===== src/rtl/machine_cmd_driver_if.sv =====
// machine_cmd_driver_if: host command push and response return handshakes
interface machine_cmd_driver_if;
  logic        cmd_valid;
  logic [11:0] cmd_data;
  logic        cmd_ready;
  logic        rsp_valid;
  logic [24:0] rsp_data;
  logic        rsp_ready;
  modport master (output cmd_valid, cmd_data, rsp_ready, input cmd_ready, rsp_valid, rsp_data);
  modport slave  (input cmd_valid, cmd_data, rsp_ready, output cmd_ready, rsp_valid, rsp_data);
endinterface


===== src/rtl/machine_cmd_driver.sv =====
// machine_cmd_driver: FIFO-buffered command issue to the machine, result capture to host
// Optional rsp_seq output enabled by defining MACHINE_CMD_DRIVER_SEQ_EN.
module machine_cmd_driver #(
  parameter int          DEPTH     = 4,
  parameter logic [11:0] IDLE_WORD = 12'h000
) (
  input  logic                system1000,
  input  logic                system1000_rstn,
  input  logic                enable,
  machine_cmd_driver_if.slave host,
  output logic [11:0]         w2,
  input  logic [24:0]         m_result,
  output logic                busy,
  output logic [1:0]          state
`ifdef MACHINE_CMD_DRIVER_SEQ_EN
  ,
  output logic [15:0]         rsp_seq
`endif
);
  localparam int AW = $clog2(DEPTH);
  typedef enum logic [1:0] {IDLE = 2'd0, ISSUE = 2'd1, STALL = 2'd2} state_t;
  state_t st;
  logic [11:0] mem [DEPTH];
  logic [AW:0] wr_ptr, rd_ptr;
  logic empty, full, push, issue;
  // Extra pointer MSB tells full (MSBs differ) from empty (equal).
  assign empty = wr_ptr == rd_ptr;
  assign full = (wr_ptr[AW] != rd_ptr[AW]) && (wr_ptr[AW-1:0] == rd_ptr[AW-1:0]);
  assign host.cmd_ready = !full;
  assign push = host.cmd_valid && !full;
  assign issue = enable && !empty && (!host.rsp_valid || host.rsp_ready);
  assign w2 = issue ? mem[rd_ptr[AW-1:0]] : IDLE_WORD;
  assign busy = !empty || host.rsp_valid;
  assign state = st;
  always_ff @(posedge system1000)
    if (push) mem[wr_ptr[AW-1:0]] <= host.cmd_data;
  always_ff @(posedge system1000 or negedge system1000_rstn)
    if (!system1000_rstn) begin
      wr_ptr <= '0;
      rd_ptr <= '0;
      host.rsp_valid <= 1'b0;
      host.rsp_data <= '0;
      st <= IDLE;
    end else begin
      if (push) wr_ptr <= wr_ptr + (AW+1)'(1);
      if (issue) begin
        rd_ptr <= rd_ptr + (AW+1)'(1);
        host.rsp_valid <= 1'b1;
        host.rsp_data <= m_result;
      end else if (host.rsp_ready) host.rsp_valid <= 1'b0;
      st <= (!empty && enable && host.rsp_valid && !host.rsp_ready) ? STALL : issue ? ISSUE : IDLE;
    end
`ifdef MACHINE_CMD_DRIVER_SEQ_EN
  logic [15:0] issue_cnt;
  always_ff @(posedge system1000 or negedge system1000_rstn)
    if (!system1000_rstn) begin
      issue_cnt <= '0;
      rsp_seq <= '0;
    end else if (issue) begin
      rsp_seq <= issue_cnt;
      issue_cnt <= issue_cnt + 16'd1;
    end
`endif
endmodule

===== src/flat_wrapper.sv =====
// flat-port wrapper written by rule: the top's interface ports become plain ports
module machine_cmd_driver_flat 
#(
  parameter int          DEPTH     = 4,
  parameter logic [11:0] IDLE_WORD = 12'h000
)
  (system1000, system1000_rstn, enable, w2, m_result, busy, state, host_cmd_valid, host_cmd_data, host_rsp_ready, host_cmd_ready, host_rsp_valid, host_rsp_data);
  machine_cmd_driver_if host_i ();
  input  logic system1000;
  input  logic system1000_rstn;
  input  logic enable;
  output logic [11:0] w2;
  input  logic [24:0] m_result;
  output logic busy;
  output logic [1:0] state;
  input wire logic [$bits(host_i.cmd_valid)-1:0] host_cmd_valid;
  input wire logic [$bits(host_i.cmd_data)-1:0] host_cmd_data;
  input wire logic [$bits(host_i.rsp_ready)-1:0] host_rsp_ready;
  output wire logic [$bits(host_i.cmd_ready)-1:0] host_cmd_ready;
  output wire logic [$bits(host_i.rsp_valid)-1:0] host_rsp_valid;
  output wire logic [$bits(host_i.rsp_data)-1:0] host_rsp_data;
  assign host_i.cmd_valid = host_cmd_valid;
  assign host_i.cmd_data = host_cmd_data;
  assign host_i.rsp_ready = host_rsp_ready;
  assign host_cmd_ready = host_i.cmd_ready;
  assign host_rsp_valid = host_i.rsp_valid;
  assign host_rsp_data = host_i.rsp_data;
  machine_cmd_driver #(.DEPTH(DEPTH), .IDLE_WORD(IDLE_WORD)) u_core (.system1000(system1000), .system1000_rstn(system1000_rstn), .enable(enable), .host(host_i), .w2(w2), .m_result(m_result), .busy(busy), .state(state));
endmodule

===== config.mk =====
export PLATFORM = asap7
export DESIGN_NAME = machine_cmd_driver_flat
export DESIGN_NICKNAME = d
export VERILOG_FILES = /design/src/rtl/machine_cmd_driver_if.sv /design/src/rtl/machine_cmd_driver.sv /design/src/flat_wrapper.sv
export SDC_FILE = /design/constraint.sdc
export NUM_CORES = 1
export LEC_CHECK = 0
export BUFFER_PORTS_ARGS = -buffer_cell BUFx2_ASAP7_75t_R
export CAP_MARGIN = 20
export CELL_PAD_IN_SITES_DETAIL_PLACEMENT = 0
export CELL_PAD_IN_SITES_GLOBAL_PLACEMENT = 1
export CORE_ASPECT_RATIO = 0.8
export CORE_UTILIZATION = 40
export CORNER = TC
export DETAILED_ROUTE_END_ITERATION = 8
export PLACE_DENSITY_LB_ADDON = 0.3
export SLEW_MARGIN = 20
export SYNTH_ARGS = -nofsm -noshare
export SYNTH_HDL_FRONTEND = slang
export SYNTH_SLANG_ARGS = --single-unit

===== constraint.sdc =====
# times in ps, capacitances in fF
create_clock -name system1000 -period 250 [get_ports system1000]
set_input_delay 25 -clock system1000 [delete_from_list [all_inputs] [get_ports system1000]]
set_output_delay 25 -clock system1000 [all_outputs]
set_load 5 [all_outputs]

==> run summary, run 1 <==
Worst slew pin tran - 132 ps
Main synth FF type - DFFHQNx1
M3 routed WL - 630 µm
Most common cell after layout, fill and taps aside - BUFx2
Count of state elements after synthesis - 82
Tmin final - 310 ps
Min-delay worst type - input pin to flip-flop
Worst r2r path cells - 7
Clock skew - 3.65 ps
Setup TNS - -2076 ps
Relative slew slack - 58.8%
Max cap viols - 0
Clock tree from TritonCTS - built
IO Port Bufs - 83
Critical Path Stages - 6
CP endpoint kind - primary output
M4 wire len - 105 µm
Status - finished with violations
Seq/Total Area, Yosys - 46.1%
CP dominant cell by count - BUFx3
Post-route ant nets - 0
Worst hold slack - 3.67 ps
H-tree level count - 3
CTS clock-pin slew for the worst setup and hold paths - 25 ps
Crit path DAT - 285 ps
WL final - 1.35 mm
First DRT Iteration DRCs - 70
Most frequent cells in the layout - BUFx2, INVx1, OA21x2
Critical path required time - 225 ps
Max incr delay on CP - 58 ps
Antenna Cells - 0
Peak VDD IR - 10200 µV
Wire length per cell - 1.86 µm
Clock root buffer - BUFx4
Ys async rst share - 41.5%
Worst Hold Depth - 3
Row cnt - 39
CP Buf/Inv Count - 3
Total GRT Usage - 8.29%
Area Overhead vs Synth - 37.2%
Worst skew pair latency - 64 ps
WS Path Type - flip-flop to primary output
Fmax - 3.23 GHz
Mapped Cells - 430
Worst path cell trace - BUFx3 -> XOR2x2 -> BUFx3 -> OR3x1 -> OR2x2 -> BUFx6f
Drt pass-1 iters - 3
Top Family by Delay on Critical Path - buffers and inverters
Total power - 2730 µW
Yosys warning total - 1
Total grt overflow - 0
Die width - 15.5 µm
Area after DPL - 68.3 µm²
CP max FO - 5
Final period util - 124%
Die Footprint - 198 µm²
Share of cells above drive strength 1 - 55.7%
Maximum clock path buffer count - 2
Chip height - 12.8 µm
Via count - 4587
First-pass GRT wire length - 2.10 mm
Max Slew Vio Count - 0
Vias per cell - 6.32
Worst setup margin - -59.7 ps
Cell Area, Synth - 58.3 µm²
Post-synth cell types - 32
Final count of negative-setup-slack endpoints - 94
Hold Vio Cnt, Final - 0
Final GP Congestion - 0.544
RSZ-0062 raised after global routing - yes
P per Cell Area - 34100 nW/µm²
CP max-delay cell - DFFASRHQNx1
Cts bufs inserted - 9
Avg Cell Area, Syn - 0.136 µm²
Core Box Area - 142 µm²
Initial Util - 41.2%
Cell area after layout - 80.0 µm²
I/O Pins - 84
Layout Nets - 685
M2 wire length - 554 µm
Vias in the first global route - 4350
Worst setup SP type - flip-flop
Failing checks - negative setup slack
Clk sinks - 82
Largest net degree at the start of global routing - 30
Post-DP HPWL - 837 µm
P_leak - 0.0705 µW
DR DRC count - 0
flip-flops by register name, indices dropped and copies added (netlist names):
name and flops:
u_core.state 2, u_core.host.rsp_data 25, u_core.mem 48, u_core.host.rsp_valid 1
u_core.wr_ptr 3, u_core.rd_ptr 3
final timing paths:
check	from	end	slack [ps]
worst min-delay path	host_cmd_data[2]	u_core.mem[1][2]$_DFFE_PP_	4
min in group asynchronous	system1000_rstn	u_core.host.rsp_data[0]$_DFFE_PN0P_	8
worst min register to register	u_core.mem[0][6]$_DFFE_PP_	u_core.mem[0][6]$_DFFE_PP_	67
max in group asynchronous	system1000_rstn	u_core.host.rsp_data[3]$_DFFE_PN0P_	165
worst max-delay path	u_core.rd_ptr[0]$_DFFE_PN0P_	busy	-60
worst max register to register	u_core.rd_ptr[0]$_DFFE_PN0P_	u_core.mem[1][1]$_DFFE_PP_	-26
metal layers:
layer,global-route usage (%),part of all wire [%]
M2,19.5,41
M7,0,0
M3,15.8,47
M5,2.67,4.2
M6,0,0
M4,2.75,7.8
cell usage after synthesis, types with 6 or more instances:
| cell type | count | area, µm² |
|---|---|---|
| AND3x1 | 15 | 1.31 |
| AND4x1 | 15 | 1.53 |
| AO21x1 | 16 | 1.40 |
| AO21x2 | 10 | 1.02 |
| AO22x2 | 10 | 1.46 |
| BUFx2 | 18 | 1.31 |
| BUFx6f | 6 | 0.875 |
| DFFASRHQNx1 | 34 | 12.9 |
| DFFHQNx1 | 48 | 14.0 |
| INVx1 | 69 | 3.02 |
| NAND2x1 | 38 | 3.32 |
| NOR2x1 | 14 | 1.22 |
| OA211x2 | 25 | 2.92 |
| OA21x2 | 49 | 5.00 |
| OR2x2 | 26 | 2.27 |
area by class of cell:
class / count / area (µm²)
Fill cell: 761 / 61.6
Sequential cell: 82 / 26.9
Multi-Input combinational cell: 248 / 25.9
Timing Repair Buffer: 197 / 18.4
Inverter: 70 / 3.13
Tap cell: 78 / 2.27
Clock buffer: 12 / 1.50
Tie cell: 34 / 1.49
Clock inverter: 4 / 0.292
Timing Repair inverter: 1 / 0.0729
worst min-delay path: stages:
cell	delay, ps
BUFx2	15
BUFx2	22
AO22x2	22
repair_timing:
action,in CTS,in global routing
endpoints found under the setup margin,76,82
gates resized for setup,78,22
setup buffers,16,6
hold buffers,51,10
pin swaps,30,9
cloned,7,2
hold endpoints to repair,109,14
kinds of logic (layout without fill, tap and decap cells):
family / Yosys count / in the layout / share of synthesized area, %
other: 1 / 34 / 0.0750
xor gates and xnor gates: 10 / 10 / 2.78
buffers and inverters: 100 / 284 / 10.3
DFF: 82 / 82 / 46.1
AOI/OAI and AO/OA: 115 / 115 / 21.7
and+or+nand+nor: 122 / 123 / 19.1
power by group:
part / total (µW) / internal (µW) / switching (µW) / leakage (µW)
Combinational: 1660 / 879 / 783 / 0.0510
Sequential: 811 / 711 / 99.6 / 0.0173
Clock: 253 / 119 / 134 / 0.00223
Total: 2730 / 1710 / 1020 / 0.0705
stage by stage:
step / worst slack (ps) / instances / util (%)
CTS: -60.7 / 711 / 55.2
detailed placement: -23.2 / 622 / 48.2
global route: -72.4 / 726 / 56.5
finish: -59.7 / 726 / 56.5
floorplan: -14.0 / 463 / -
global placement: -16.2 / 622 / 48.2
Power figures use the tool's default switching activity.
==> inputs of run 2 (changes only) <==
==> constraint.sdc (replaced) <==
# times in ps, capacitances in fF
create_clock -name system1000 -period 250 [get_ports system1000]
set_input_delay 0 -clock system1000 [delete_from_list [all_inputs] [get_ports system1000]]
set_output_delay 0 -clock system1000 [all_outputs]
set_load 5 [all_outputs]
==> run summary, run 2 (synthesized netlist as in run 1, its figures left out) <==
Max Slew Vio Count - 0
Peak VDD IR - 8310 µV
Die width - 15.5 µm
Post-route ant nets - 0
Status - finished with violations
Cts bufs inserted - 9
P per Cell Area - 32600 nW/µm²
CTS clock-pin slew for the worst setup and hold paths - 25 ps
M2 wire length - 542 µm
Maximum clock path buffer count - 2
Antenna Cells - 0
Cell area after layout - 84.0 µm²
Relative slew slack - 51.3%
Core Box Area - 142 µm²
Worst setup margin - -43.6 ps
Worst setup SP type - flip-flop
First-pass GRT wire length - 2.03 mm
Post-DP HPWL - 840 µm
H-tree level count - 3
Most common cell after layout, fill and taps aside - BUFx2
Failing checks - negative setup slack
Area Overhead vs Synth - 44.0%
Layout Nets - 736
Total power - 2740 µW
Hold Vio Cnt, Final - 0
Crit path capture - w2[11]
Wire length per cell - 1.74 µm
Die Footprint - 198 µm²
Clock tree from TritonCTS - built
Total grt overflow - 0
Crit path DAT - 294 ps
Final count of negative-setup-slack endpoints - 91
Max FFs per register - 48
Setup TNS - -2416 ps
Vias per cell - 6.19
Chip height - 12.8 µm
DR DRC count - 0
FF-to-FF Start - u_core.rd_ptr[0]$_DFFE_PN0P_
Worst r2r path cells - 8
Critical Path Start - u_core.wr_ptr[1]$_DFFE_PN0P_
First DRT Iteration DRCs - 124
Largest net degree at the start of global routing - 35
Clk sinks - 82
Reg2reg setup slack - -42 ps
Max cap viols - 0
Drt pass-1 iters - 4
Area after DPL - 68.6 µm²
Worst slew pin tran - 156 ps
WS Path Type - flip-flop to primary output
Clock skew - 4.18 ps
Final period util - 117%
Tmin final - 294 ps
M4 wire len - 109 µm
Fmax - 3.41 GHz
Initial Util - 41.2%
M3 routed WL - 641 µm
Worst skew pair latency - 64 ps
Share of cells above drive strength 1 - 60.1%
Final GP Congestion - 0.556
Total GRT Usage - 7.93%
CP max FO - 8
Min-delay worst type - input pin to flip-flop
P_leak - 0.0743 µW
I/O Pins - 84
Most frequent cells in the layout - BUFx2, INVx1, OA21x2
Vias in the first global route - 4400
R2R Path End - u_core.mem[2][3]$_DFFE_PP_
Row cnt - 39
Via count - 4811
WL final - 1.35 mm
RSZ-0062 raised after global routing - yes
IO Port Bufs - 83
Clock root buffer - BUFx4
Critical path required time - 250 ps
CP endpoint kind - primary output
## run 2: changes by cell type in the layout (fill, tap and decap cells not counted), sizes merged
cell,before,now
BUF,209,262
INV,75,73
## run 2: worst min path at each step
| stage | start | endpoint | slack [ps] | cells past startpoint |
|---|---|---|---|---|
| after detailed placement | enable | u_core.state[1]$_DFF_PN0_ | 24 | 2 |
| final | m_result[12] | u_core.host.rsp_data[12]$_DFFE_PN0P_ | 4 | 5 |
| after global routing | m_result[12] | u_core.host.rsp_data[12]$_DFFE_PN0P_ | 0.5 | 5 |
| after floorplan | system1000_rstn | u_core.host.rsp_data[0]$_DFFE_PN0P_ | -21 | 0 |
| after CTS | m_result[24] | u_core.host.rsp_data[24]$_DFFE_PN0P_ | 1 | 5 |
| after global placement | enable | u_core.state[1]$_DFF_PN0_ | 23 | 2 |
## run 2: critical path, stage by stage (launching register included)
cell	delay [ps]
DFFASRHQNx1	63
BUFx3	23
XNOR2x2	38
AO31x2	26
INVx3	11
BUFx6f	20
OA21x2	26
BUFx6f	20
## run 2: what timing repair did
action                                 in CTS  in global routing
pin swaps                                  32                 25
cloned                                      1                  8
resized for setup                          59                 46
endpoints found under the hold margin     110                  5
hold buffers                               99                  5
setup endpoints to repair                  47                 91
setup buffers                              11                 16
## run 2: routing by layer
| layer | global-route usage (%) | part of all wire, % | vias up |
|---|---|---|---|
| M1 | - | - | 1893 |
| M2 | 18.1 | 40 | 2587 |
| M5 | 3.23 | 4.1 | 2 |
| M6 | 0 | 0 | 0 |
| M3 | 15.3 | 47 | 257 |
| M4 | 2.28 | 8.1 | 72 |
| M7 | 0 | 0 | - |
## run 2: cell type report
class	count	area, µm²
clock buffers	13	1.25
clock inverters	3	0.219
fillers	752	57.6
inverters	70	3.12
multi-input cells	248	26.4
flip-flops and latches	82	26.9
well taps	78	2.27
tie cells	34	1.49
repair buffers	249	22.3
## run 2: metrics by stage
stage	setup WS (ps)	cells	utilization, %	hold WS, ps
CTS	-49.9	751	56.5	1.02
global placement	-3.91	625	48.4	23.0
global route	-54.7	777	59.3	0.461
finish	-43.6	777	59.3	3.95
floorplan	-6.82	463	-	-21.2
detailed placement	-8.38	625	48.4	23.8
## run 2: power by group
group	internal (µW)	total (µW)	switching (µW)
combinational	911	1700	789
clock	88.6	218	130
sequential	711	816	105
